==> config.mk <==
export PLATFORM = asap7
export DESIGN_NAME = seg_display_decoder
export DESIGN_NICKNAME = d
export VERILOG_FILES = /design/src/rtl/seg_display_decoder.sv
export SDC_FILE = /design/constraint.sdc
export NUM_CORES = 1
export LEC_CHECK = 0
export ABC_AREA = 1
export BUFFER_PORTS_ARGS = -buffer_cell BUFx2_ASAP7_75t_R
export CAP_MARGIN = 20
export CORE_ASPECT_RATIO = 0.9
export CORE_MARGIN = 3
export CORE_UTILIZATION = 40
export CORNER = WC
export CTS_BUF_LIST = BUFx16f_ASAP7_75t_R
export DETAILED_ROUTE_END_ITERATION = 10
export HOLD_SLACK_MARGIN = 5.0
export PLACE_DENSITY = 0.62
export SLEW_MARGIN = 10
export SYNTH_ARGS = -nofsm -noshare
export SYNTH_HDL_FRONTEND = slang
export SYNTH_SLANG_ARGS = --single-unit
==> constraint.sdc <==
# times in ps, capacitances in fF
create_clock -name clk -period 1128 [get_ports clk]
set_clock_uncertainty 10 [all_clocks]
set_input_delay 225.6 -clock clk [delete_from_list [all_inputs] [get_ports clk]]
set_output_delay 225.6 -clock clk [all_outputs]
set_load 3 [all_outputs]
==> src/rtl/seg_display_decoder.sv <==
// -----------------------------------------------------------------------------
// seg_display_decoder
//
// Receive-side monitor for a multiplexed seven-segment display. It watches the
// active-low anode/cathode/DP lines and rebuilds the four displayed hex digits,
// their decimal points and per-digit valid flags. It also checks the scan order
// and flags protocol errors.
//
// Parameters:
//   MIN_DWELL   cycles the sampled {anode,cathode,dp} must hold before capture
//   TIMEOUT     cycles without a capture before the outputs are declared stale
//
// Ports:
//   clk          system clock, rising edge
//   rst_n        asynchronous active-low reset
//   SEG_ANODE    active-low digit select, bit i low selects digit i
//   SEG_CATHODE  active-low segments, bit0 = CA ... bit6 = CG
//   SEG_DP       active-low decimal point
//   digits       captured hex values, digit i in [4i+3:4i]
//   dp           captured decimal point per digit, 1 = lit
//   digit_valid  1 = digit i holds a decoded hex glyph
//   frame_done   one-cycle pulse when all four digits have been captured
//   scan_err     one-cycle pulse on an anode protocol / scan order error
//   pattern_err  one-cycle pulse on an undecodable cathode pattern
//   stale        level, set when no capture happened for TIMEOUT cycles
// -----------------------------------------------------------------------------
module seg_display_decoder #(
    parameter int unsigned MIN_DWELL = 16,
    parameter int unsigned TIMEOUT   = 1000000
) (
    input  logic        clk,
    input  logic        rst_n,
    input  logic [3:0]  SEG_ANODE,
    input  logic [6:0]  SEG_CATHODE,
    input  logic        SEG_DP,
    output logic [15:0] digits,
    output logic [3:0]  dp,
    output logic [3:0]  digit_valid,
    output logic        frame_done,
    output logic        scan_err,
    output logic        pattern_err,
    output logic        stale
);

    // The dwell counter stops at MIN_DWELL-1, so the capture value is reached
    // exactly once per stable interval.
    localparam logic [15:0] DWELL_MAX = 16'(MIN_DWELL - 1);
    localparam logic [15:0] DWELL_CAP = 16'(MIN_DWELL - 2);
    localparam logic [23:0] TMO_MAX   = 24'(TIMEOUT);

    // Sample stage and previous sample, packed as {anode, cathode, dp}.
    logic [11:0] r_smp;
    logic [11:0] r_prev;
    logic [15:0] r_dwell;
    logic [23:0] r_tmo;
    logic [3:0]  r_mask;
    logic [1:0]  r_exp_idx;
    logic        r_order_set;

    logic [15:0] r_digits;
    logic [3:0]  r_dp;
    logic [3:0]  r_valid;
    logic        r_frame_done;
    logic        r_scan_err;
    logic        r_pattern_err;
    logic        r_stale;

    logic [3:0]  w_low;
    logic [6:0]  w_cath;
    logic        w_dp_n;
    logic        w_same;
    logic        w_evt;
    logic        w_onehot;
    logic        w_multi;
    logic        w_cap;
    logic [1:0]  w_idx;
    logic [3:0]  w_hex;
    logic        w_glyph;
    logic        w_blank;
    logic [3:0]  w_hit;
    logic [3:0]  w_mask_new;

    assign w_low      = ~r_smp[11:8];
    assign w_cath     = r_smp[7:1];
    assign w_dp_n     = r_smp[0];
    assign w_same     = (r_smp == r_prev);
    // The counter is about to reach MIN_DWELL-1: this is the capture cycle.
    assign w_evt      = w_same && (r_dwell == DWELL_CAP);
    assign w_onehot   = $onehot(w_low);
    assign w_multi    = (w_low != 4'b0000) && !w_onehot;
    assign w_cap      = w_evt && w_onehot;
    assign w_mask_new = r_mask | w_low;

    generate
        for (genvar gi = 0; gi < 4; gi++) begin : g_hit
            assign w_hit[gi] = w_cap & w_low[gi];
        end
    endgenerate

    always_comb begin
        w_idx = 2'd0;
        for (int i = 0; i < 4; i++) begin
            if (w_low[i]) begin
                w_idx = 2'(i);
            end
        end
    end

    // Cathode pattern (CG..CA, active-low) to hex value.
    always_comb begin
        w_hex   = 4'h0;
        w_glyph = 1'b1;
        w_blank = 1'b0;
        case (w_cath)
            7'b1000000: w_hex = 4'h0;
            7'b1111001: w_hex = 4'h1;
            7'b0100100: w_hex = 4'h2;
            7'b0110000: w_hex = 4'h3;
            7'b0011001: w_hex = 4'h4;
            7'b0010010: w_hex = 4'h5;
            7'b0000010: w_hex = 4'h6;
            7'b1111000: w_hex = 4'h7;
            7'b0000000: w_hex = 4'h8;
            7'b0010000: w_hex = 4'h9;
            7'b0001000: w_hex = 4'hA;
            7'b0000011: w_hex = 4'hB;
            7'b1000110: w_hex = 4'hC;
            7'b0100001: w_hex = 4'hD;
            7'b0000110: w_hex = 4'hE;
            7'b0001110: w_hex = 4'hF;
            7'b1111111: begin
                w_glyph = 1'b0;
                w_blank = 1'b1;
            end
            default: w_glyph = 1'b0;
        endcase
    end

    always_ff @(posedge clk or negedge rst_n) begin
        if (!rst_n) begin
            // Idle lines are all-high, so the sample stage resets to that.
            r_smp         <= '1;
            r_prev        <= '1;
            r_dwell       <= '0;
            r_tmo         <= '0;
            r_mask        <= '0;
            r_exp_idx     <= '0;
            r_order_set   <= 1'b0;
            r_digits      <= '0;
            r_dp          <= '0;
            r_valid       <= '0;
            r_frame_done  <= 1'b0;
            r_scan_err    <= 1'b0;
            r_pattern_err <= 1'b0;
            r_stale       <= 1'b0;
        end else begin
            r_smp  <= {SEG_ANODE, SEG_CATHODE, SEG_DP};
            r_prev <= r_smp;

            if (!w_same) begin
                r_dwell <= '0;
            end else if (r_dwell != DWELL_MAX) begin
                r_dwell <= r_dwell + 16'd1;
            end

            r_frame_done  <= 1'b0;
            r_scan_err    <= 1'b0;
            r_pattern_err <= 1'b0;

            if (w_evt && w_multi) begin
                r_scan_err <= 1'b1;
            end

            if (w_cap) begin
                r_tmo   <= '0;
                r_stale <= 1'b0;
                if (!w_glyph && !w_blank) begin
                    r_pattern_err <= 1'b1;
                end
                // The first capture after reset or stale only establishes order.
                if (r_order_set && (w_idx != r_exp_idx)) begin
                    r_scan_err <= 1'b1;
                end
                r_exp_idx   <= w_idx + 2'd1;
                r_order_set <= 1'b1;
                if (w_mask_new == 4'hF) begin
                    r_frame_done <= 1'b1;
                    r_mask       <= '0;
                end else begin
                    r_mask <= w_mask_new;
                end
                for (int i = 0; i < 4; i++) begin
                    if (w_hit[i]) begin
                        if (w_glyph) begin
                            r_digits[i*4 +: 4] <= w_hex;
                        end
                        r_valid[i] <= w_glyph;
                        r_dp[i]    <= ~w_dp_n;
                    end
                end
            end else if (r_tmo != TMO_MAX) begin
                r_tmo <= r_tmo + 24'd1;
                if (r_tmo == TMO_MAX - 24'd1) begin
                    r_stale     <= 1'b1;
                    r_valid     <= '0;
                    r_mask      <= '0;
                    r_order_set <= 1'b0;
                end
            end
        end
    end

    assign digits      = r_digits;
    assign dp          = r_dp;
    assign digit_valid = r_valid;
    assign frame_done  = r_frame_done;
    assign scan_err    = r_scan_err;
    assign pattern_err = r_pattern_err;
    assign stale       = r_stale;

endmodule
==> impl_metrics.csv, run 1 <==
group,metric,value,unit
outcome,status,"finished, final reports clean",
clock_tree,clk_latency,69,ps
worst_setup_path,cp.arrival,662,ps
yosys,synth-async-reset-ratio,1.00,
sta,setup_viol,0,
layout,num_antenna_cells,0,
yosys,synth_cells,574,
route,drtPass1Iterations,4,
floorplanning,die_h,19.8,µm
pwr,combPwrFrac,0.088,
clock_tree,cts_inserted_buffers,9,
placed_design,dp_hpwl,1.13,mm
yosys,ys.flop_type,"DFFASRHQNx1",
clock_tree,clock_sinks,99,
global_routing,grt_util_all_layers,0.0430,
worst_setup_path,cp-start-kind,"flip-flop",
sta,clock.fmax,1570,MHz
clock_tree,cts_resized,0,
global_routing,grt_max_degree,54,
sta,period_needed,638,ps
global_routing,grt_pass1_wl,2.36,mm
layout,drive_gt1_frac,0.215,
floorplanning,coreArea,206,µm²
global_routing,grt_pass1_vias,4610,
pwr,clock_power_share,0.542,
pwr,netSwitchingFraction,0.297,
pwr,ir_drop,956,µV
pwr,p_switching,0.0423,mW
layout,area_delta_synth_final,14.1,%
yosys,yosysTopAreaCellShare,0.446,
placed_design,port_buffers,41,
min_path,hold_class,"flip-flop to flip-flop",
worst_setup_path,path_max_fanout,17,
floorplanning,rows,50,
yosys,syn_avg_cell_area,0.147,µm²
floorplanning,die_area,421,µm²
yosys,yosys-top-cells-area,"DFFASRHQNx1 (45%), NAND2x1 (8.0%), NOR2x1 (5.9%)",
yosys,netlist-cell-type-count,41,
route,first_iter_violations,105,
route,finalWirelength,1.46,mm
layout,finalNetCount,724,
pwr,p_per_area,1480,nW/µm²
clock_tree,postCtsSetupBuffers,0,
floorplanning,dieWidth,21.3,µm
yosys,syn_area,84.1,µm²
clock_tree,path_clk_slew,19,ps
pwr,internal-power,0.0991,mW
route,drt-wirelength-per-cell,1.79,µm
route,ant_nets,0,
sta,maxSlewHeadroom,0.310,
route,via_count,5025,
placed_design,post-place-ws,496,ps
worst_setup_path,worstSetupEndpointType,"flip-flop",
sta,rsz0062_at_grt,"no",
route,via_per_inst,6.17,
worst_setup_path,required,1152,ps
sta,finalHoldViolations,0,
sta,layout_setup_ws,490,ps
yosys,ys_ff_latch,99,
sta,post-route-period-util,0.566,
yosys,yosysWarnings,1,
placed_design,place_congestion,0.523,
run,drv_cap,0,
clock_tree,cts_tree,"done",
floorplanning,ioPinCount,42,
pwr,finalPower,0.142,mW
global_routing,grt-ovfl-total,0,
clock_tree,h-tree-depth,3,
worst_setup_path,crit_type,"flip-flop to flip-flop",
clock_tree,clk_path_buf_depth,2,
clock_tree,root_buffer,"BUFx16f",
yosys,synth_commonest_cells,"DFFASRHQNx1 (99), INVx1 (84), NAND2x1 (77), NOR2x1 (57), AND3x1 (36)",
yosys,synth_top_area_cell,"DFFASRHQNx1",
sta,tightest_slew,221,ps
route,remaining_drc_errors,0,
yosys,yosysMostFrequentCell,"DFFASRHQNx1",
clock_tree,hold_buffers,0,
floorplanning,start_util,0.409,
pwr,p_leak,1000,nW
sta,drv_slew,0,
yosys,yosysSeqAreaShare,0.446,
pwr,seq_power_share,0.370,
sta,tns,0,ps
## power by group through the flow
stage	logic, mW	clock network, mW	registers, mW
finish	0.0125	0.0772	0.0527
global route	0.0133	0.0810	0.0528
CTS	0.0125	0.0784	0.0527
detailed placement	0.0125	0	0.0537
global placement	0.0124	0	0.0537
floorplan	0.0112	0	0.0528
## registers in the layout, indices dropped and copies added (netlist names)
| signal | count |
|---|---|
| r_order_set | 1 |
| stale | 1 |
| dp | 4 |
| scan_err | 1 |
| r_tmo | 24 |
| r_mask | 4 |
| r_prev | 12 |
| digit_valid | 4 |
| r_dwell | 16 |
| r_smp | 12 |
| pattern_err | 1 |
| frame_done | 1 |
| r_exp_idx | 2 |
| digits | 16 |
## placed cells by master, fill, tap and decap left out, types with 2 or more instances in the layout
cell,synthesis,routed
DFFASRHQNx1,99,99
TIEHIx1,1,99
INVx1,84,85
NAND2x1,77,77
NOR2x1,57,57
BUFx2,4,40
AND3x1,36,36
OAI21x1,33,33
NAND3x1,23,23
AND2x2,22,22
NAND2x2,15,15
AO21x1,14,14
OA21x2,12,12
INVx2,8,9
BUFx16f,0,9
AND4x1,8,8
XOR2x2,8,8
AND3x4,8,8
NOR3x1,7,7
AOI211x1,6,6
INVx3,3,5
NOR2x2,5,5
XOR2x1,5,5
INVx4,2,4
XNOR2x2,4,4
AOI21x1,4,4
OR4x1,3,3
AND2x4,2,2
NOR3x2,2,2
OA211x2,2,2
OR3x1,2,2
## path summary, 6_finish.rpt
path	slack, ps	start	cells past startpoint	end
worst max-delay path	490	r_smp[3]$_DFF_PN1_	8	r_tmo[18]$_DFFE_PN0P_
worst max register to register	490	r_smp[3]$_DFF_PN1_	8	r_tmo[18]$_DFFE_PN0P_
max in group asynchronous	691	rst_n	2	r_prev[0]$_DFF_PN1_
worst min register to register	73	digits[3]$_DFFE_PN0P_	1	digits[3]$_DFFE_PN0P_
min in group asynchronous	187	rst_n	1	r_tmo[12]$_DFFE_PN0P_
worst min-delay path	73	digits[3]$_DFFE_PN0P_	1	digits[3]$_DFFE_PN0P_
## stage by stage
| stage | std cells | area [µm²] | hold slack (ps) | util |
|---|---|---|---|---|
| final | 815 | 96.0 | 73.5 | 0.467 |
| after global placement | 799 | 92.6 | 72.4 | 0.450 |
| after CTS | 815 | 96.0 | 74.5 | 0.467 |
| after detailed placement | 799 | 92.6 | 74.5 | 0.450 |
| after global routing | 815 | 96.0 | 76.7 | 0.467 |
| after floorplan | 672 | 88.4 | 69.5 | - |
## metal layers
layer  wire length [µm]  vias up  track usage
M7                    0        -            0
M6                    0        0            0
M5                   39        0       0.0121
M4                  124       35       0.0161
M3                  706      221       0.0815
M2                  588     2806        0.100
M1                    -     1963            -
## kinds of logic (layout without fill, tap and decap cells)
kind of cell / Yosys count / in the layout / synth area share
AO/OA/AOI/OAI: 72 / 72 / 0.0972
other: 1 / 99 / 0.000520
XOR/XNOR: 17 / 17 / 0.0333
AND/OR/NAND/NOR: 272 / 272 / 0.345
flip-flops: 99 / 99 / 0.446
buffers and inverters: 113 / 156 / 0.0776
## worst max-delay path, cell delays in order, from the launching register on
cell         delay [ps]
DFFASRHQNx1         152
XOR2x1               58
NOR2x1               23
NAND2x1              23
NOR2x1               31
NAND2x2              72
NOR2x2               70
NAND2x2              88
AND3x2               65
## cell type report
type / count / area [µm²]
inverter: 98 / 4.64
multi-input combinational: 361 / 40.0
tie: 99 / 4.33
sequential: 99 / 37.5
clock inverter: 7 / 0.539
fill: 1044 / 110
clock buffer: 9 / 2.89
tap: 100 / 2.92
timing repair buffer: 42 / 3.13
Note: power is estimated with default switching activity, not from simulation.
==> run 2, diff against run 1 <==
PLACE_DENSITY = 0.64   (was 0.62)
clock period = 550 ps   (was 1128 ps; I/O delays follow)
==> impl_metrics.csv, run 2 (synthesis gave the netlist of run 1 again) <==
group,metric,value,unit
placed_design,place_congestion,0.530,
pwr,p_leak,1060,nW
worst_setup_path,cp_top_family,"simple AND/OR/NAND/NOR gates",
worst_setup_path,timing.rr.start,"r_smp[7]$_DFF_PN1_",
route,m4_length,115,µm
route,via_count,5147,
route,wl_m3,768,µm
sta,maxSlewHeadroom,0.311,
clock_tree,clock_sinks,99,
layout,fillers,1039,
sta,setup_viol,0,
floorplanning,ioPinCount,42,
layout,register_area,37.5,µm²
layout,drive_gt1_frac,0.245,
sta,drv_slew,0,
worst_setup_path,rr_worst_depth,10,
route,m2_length,626,µm
clock_tree,root_buffer,"BUFx16f",
worst_setup_path,crit_start,"r_smp[7]$_DFF_PN1_",
worst_setup_path,required,595,ps
layout,num_antenna_cells,0,
sta,layout_setup_ws,14.5,ps
global_routing,grt_pass1_wl,2.49,mm
layout,finalNetCount,747,
layout,final_cell_mix,"DFFASRHQNx1 (99), TIEHIx1 (99), INVx1 (84)",
layout,utilization,0.483,
placed_design,port_buffers,41,
global_routing,grt_pass1_vias,4931,
floorplanning,dieWidth,21.3,µm
route,via_per_inst,6.14,
floorplanning,start_util,0.409,
min_path,holdPathStages,1,
sta,period_needed,535,ps
global_routing,grt-ovfl-total,0,
floorplanning,die_area,421,µm²
worst_setup_path,cp.arrival,581,ps
worst_setup_path,r2r_end,"digit_valid[2]$_DFFE_PN0P_",
worst_setup_path,critical_path_depth,10,
worst_setup_path,crit_type,"flip-flop to flip-flop",
floorplanning,die_h,19.8,µm
worst_setup_path,cp_slowest_cell,"DFFASRHQNx1",
worst_setup_path,worstSetupEndpointType,"flip-flop",
clock_tree,clk_path_buf_depth,2,
floorplanning,rows,50,
layout,largest_reg_flops,24,
route,drtPass1Iterations,2,
clock_tree,cts_tree,"done",
placed_design,dp_hpwl,1.22,mm
worst_setup_path,worstPathCellList,"XOR2x2 -> NOR2x1 -> NAND2x1 -> NOR2x1 -> NAND2x2 -> NOR2x2 -> NAND2x2 -> BUFx12f -> AND2x2 -> OAI21x1",
worst_setup_path,r2r_slack,15,ps
layout,top_register,"r_tmo",
clock_tree,h-tree-depth,3,
route,finalWirelength,1.56,mm
global_routing,grt_max_degree,41,
route,remaining_drc_errors,0,
sta,finalHoldViolations,0,
clock_tree,clk_latency,71,ps
layout,area_delta_synth_final,18.0,%
worst_setup_path,cp-start-kind,"flip-flop",
placed_design,post-place-ws,9.73,ps
route,first_iter_violations,105,
clock_tree,cts_inserted_buffers,9,
outcome,status,"finished, final reports clean",
worst_setup_path,path_max_fanout,17,
min_path,hold_class,"primary input to flip-flop",
pwr,ir_drop,2380,µV
run,drv_cap,0,
layout,multi_input_area,40.4,µm²
floorplanning,coreArea,206,µm²
global_routing,grt_util_all_layers,0.0451,
pwr,p_per_area,3040,nW/µm²
sta,clock.fmax,1870,MHz
route,ant_nets,0,
route,drt-wirelength-per-cell,1.86,µm
worst_setup_path,path_buf_inv,1,
clock_tree,path_clk_slew,20,ps
sta,tightest_slew,221,ps
sta,post-route-period-util,0.974,
worst_setup_path,cp_slowest_stage_delay,120,ps
worst_setup_path,endpoint,"digit_valid[2]$_DFFE_PN0P_",
## run 2: cell types whose count changed in the layout (fill, tap and decap cells not counted), moves of 3 or more
cell	previous run	this run
BUFx2	40	55
BUFx6f	0	6
NAND3x1	23	20
NAND3x2	1	4
## run 2: area by class of cell
| cell class | count | area share |
|---|---|---|
| clock buffers | 9 | 0.0291 |
| clock inverters | 7 | 0.0115 |
| inverters | 98 | 0.0467 |
| multi-input cells | 361 | 0.407 |
| flip-flops and latches | 99 | 0.378 |
| well taps | 100 | 0.0294 |
| tie cells | 99 | 0.0436 |
| repair buffers | 65 | 0.0546 |
## run 2: metal layers
| layer | track usage | part of all wire |
|---|---|---|
| M7 | 0 | 0 |
| M4 | 0.0144 | 0.074 |
| M6 | 0 | 0 |
| M3 | 0.0901 | 0.49 |
| M2 | 0.101 | 0.40 |
| M5 | 0.0135 | 0.030 |
## run 2: repair_timing
action / CTS / global route
endpoints found under the setup margin: 0 / 35
hold buffers: 0 / 0
resized for setup: 0 / 5
setup buffers: 0 / 1
## run 2: power breakdown
part           internal [mW]  leakage [nW]  switching [mW]  total, mW
Clock                 0.0944          75.9          0.0715      0.166
Combinational        0.00901           789          0.0199     0.0297
Sequential             0.104           198         0.00194      0.106
Total                  0.208          1060          0.0933      0.302
## run 2: how the worst min path moves through the flow
stage                     slack, ps                   to         startpoint
final                            29   r_smp[0]$_DFF_PN1_             SEG_DP
after global routing             25   r_smp[0]$_DFF_PN1_             SEG_DP
after CTS                        30   r_smp[5]$_DFF_PN1_     SEG_CATHODE[4]
after detailed placement         74    dp[3]$_DFFE_PN0P_  dp[3]$_DFFE_PN0P_
after global placement           72    dp[3]$_DFFE_PN0P_  dp[3]$_DFFE_PN0P_
after floorplan                  57  r_prev[0]$_DFF_PN1_              rst_n
## run 2: stage by stage
stage / area [µm²] / hold slack [ps] / instances / TNS [ps] / total power, mW
after floorplan: 88.4 / 57.2 / 672 / 0 / 0.130
after global placement: 94.6 / 72.0 / 821 / 0 / 0.137
after detailed placement: 94.6 / 74.0 / 821 / 0 / 0.138
after CTS: 98.6 / 29.5 / 837 / 0 / 0.305
after global routing: 99.3 / 24.6 / 838 / -10.2 / 0.312
final: 99.3 / 29.2 / 838 / 0 / 0.302
==> run 3, diff against run 2 <==
PLACE_DENSITY = unset   (was 0.64)
PLACE_DENSITY_LB_ADDON = 0.12   (was unset)
==> impl_metrics.csv, run 3 (synthesis gave the netlist of run 1 again) <==
group,metric,value,unit
layout,largest_reg_flops,24,
pwr,finalPower,0.302,mW
worst_setup_path,timing.rr.start,"r_smp[3]$_DFF_PN1_",
layout,fin_cells,840,
clock_tree,hold_buffers,0,
clock_tree,h-tree-depth,3,
layout,final_cell_mix,"DFFASRHQNx1 (99), TIEHIx1 (99), INVx1 (84)",
sta,maxSlewHeadroom,0.372,
floorplanning,ioPinCount,42,
global_routing,grt_pass1_wl,2.50,mm
sta,setup_viol,0,
clock_tree,path_clk_slew,20,ps
clock_tree,cts_tree,"done",
clock_tree,postCtsSetupBuffers,0,
worst_setup_path,crit_type,"flip-flop to flip-flop",
worst_setup_path,path_max_fanout,14,
pwr,p_leak,1050,nW
layout,top_register,"r_tmo",
clock_tree,clk_latency,73,ps
placed_design,dpl_cell_area,94.6,µm²
route,remaining_drc_errors,0,
route,drtPass1Iterations,2,
sta,post-route-period-util,0.967,
sta,period_needed,532,ps
route,wl_m3,726,µm
layout,final_cell_area,98.4,µm²
layout,area_delta_synth_final,16.9,%
floorplanning,dieWidth,21.3,µm
clock_tree,clk_path_buf_depth,2,
floorplanning,die_area,421,µm²
global_routing,grt-ovfl-total,0,
placed_design,dp_hpwl,1.22,mm
min_path,min_from,"SEG_CATHODE[5]",
route,via_per_inst,6.14,
route,drt-wirelength-per-cell,1.82,µm
clock_tree,root_buffer,"BUFx16f",
placed_design,port_buffers,41,
worst_setup_path,crit_start,"r_smp[3]$_DFF_PN1_",
min_path,hold_class,"primary input to flip-flop",
run,drv_cap,0,
floorplanning,start_util,0.409,
placed_design,post-place-ws,11.9,ps
route,m2_length,663,µm
outcome,status,"finished, final reports clean",
route,top_layer,"M5",
route,first_iter_violations,71,
layout,num_antenna_cells,0,
worst_setup_path,cp.arrival,556,ps
clock_tree,clock_sinks,99,
route,via_count,5161,
worst_setup_path,required,574,ps
route,ant_nets,0,
sta,tightest_slew,201,ps
worst_setup_path,cp-start-kind,"flip-flop",
global_routing,grt_util_all_layers,0.0457,
sta,finalHoldViolations,0,
worst_setup_path,worstSetupEndpointType,"flip-flop",
placed_design,place_congestion,0.530,
layout,drive_gt1_frac,0.245,
pwr,ir_drop,1440,µV
sta,layout_setup_ws,18.3,ps
floorplanning,coreArea,206,µm²
sta,rsz0062_at_grt,"yes",
sta,clock.fmax,1880,MHz
floorplanning,die_h,19.8,µm
floorplanning,rows,50,
sta,worst_hold_slack,27.7,ps
route,m4_length,102,µm
pwr,p_per_area,3070,nW/µm²
global_routing,grt_max_degree,39,
clock_tree,cts_resized,0,
clock_tree,cts_inserted_buffers,9,
placed_design,dpl.cell_count,824,
route,finalWirelength,1.53,mm
layout,finalNetCount,749,
global_routing,grt_pass1_vias,4809,
sta,drv_slew,0,
==> run 3: cell types whose count changed in the layout (fill, tap and decap cells not counted) <==
cell and delta:
BUFx2 +5, BUFx6f -3, CKINVDCx5p33 -2, NAND3x1 +2, NAND3x2 -2, BUFx12f -1, BUFx3 +1, INVx5 +1
INVx8 +1
==> run 3: final cells by class <==
class,instances,area [µm²]
inverters,98,4.64
fillers,1068,107
clock buffers,9,2.89
repair buffers,67,5.18
well taps,100,2.92
tie cells,99,4.33
flip-flops and latches,99,37.5
multi-input cells,361,40.2
clock inverters,7,0.744
==> run 3: worst paths after layout <==
kind | to | slack [ps] | cells past startpoint
max in group asynchronous | r_tmo[4]$_DFFE_PN0P_ | 302 | 2
worst min-delay path | r_smp[6]$_DFF_PN1_ | 28 | 1
worst min register to register | dp[3]$_DFFE_PN0P_ | 73 | 1
worst max-delay path | digits[0]$_DFFE_PN0P_ | 18 | 13
min in group asynchronous | r_dwell[1]$_DFFE_PN0P_ | 68 | 1
worst max register to register | digits[0]$_DFFE_PN0P_ | 18 | 13
==> run 3: worst max-delay path, cell delays in order, from the launching register on <==
cell	delay, ps
DFFASRHQNx1	103
BUFx3	54
NAND2x2	25
INVx1	18
AND2x2	38
NAND2x1	20
NAND2x1	25
NOR2x2	22
AND2x4	33
INVx2	14
NOR2x2	23
BUFx6f	45
OAI21x1	28
NAND2x2	24
==> run 3: per-layer routing <==
layer,track usage,vias up
M2,0.109,2928
M7,0,-
M3,0.0866,188
M5,0.0108,0
M1,-,2010
M6,0,0
M4,0.0162,35
==> run 3: per-stage QoR <==
| step | TNS [ps] | utilization |
|---|---|---|
| 6_report | 0 | 0.479 |
| 3_5_place_dp | 0 | 0.460 |
| 4_1_cts | 0 | 0.478 |
| 3_3_place_gp | 0 | 0.460 |
| 5_1_grt | -4.35 | 0.479 |
| 2_1_floorplan | 0 | - |
==> run 3: power breakdown <==
group	internal [mW]	total, mW	switching, mW
Combinational	0.00861	0.0293	0.0199
Sequential	0.104	0.106	0.00155
Clock	0.0945	0.167	0.0719
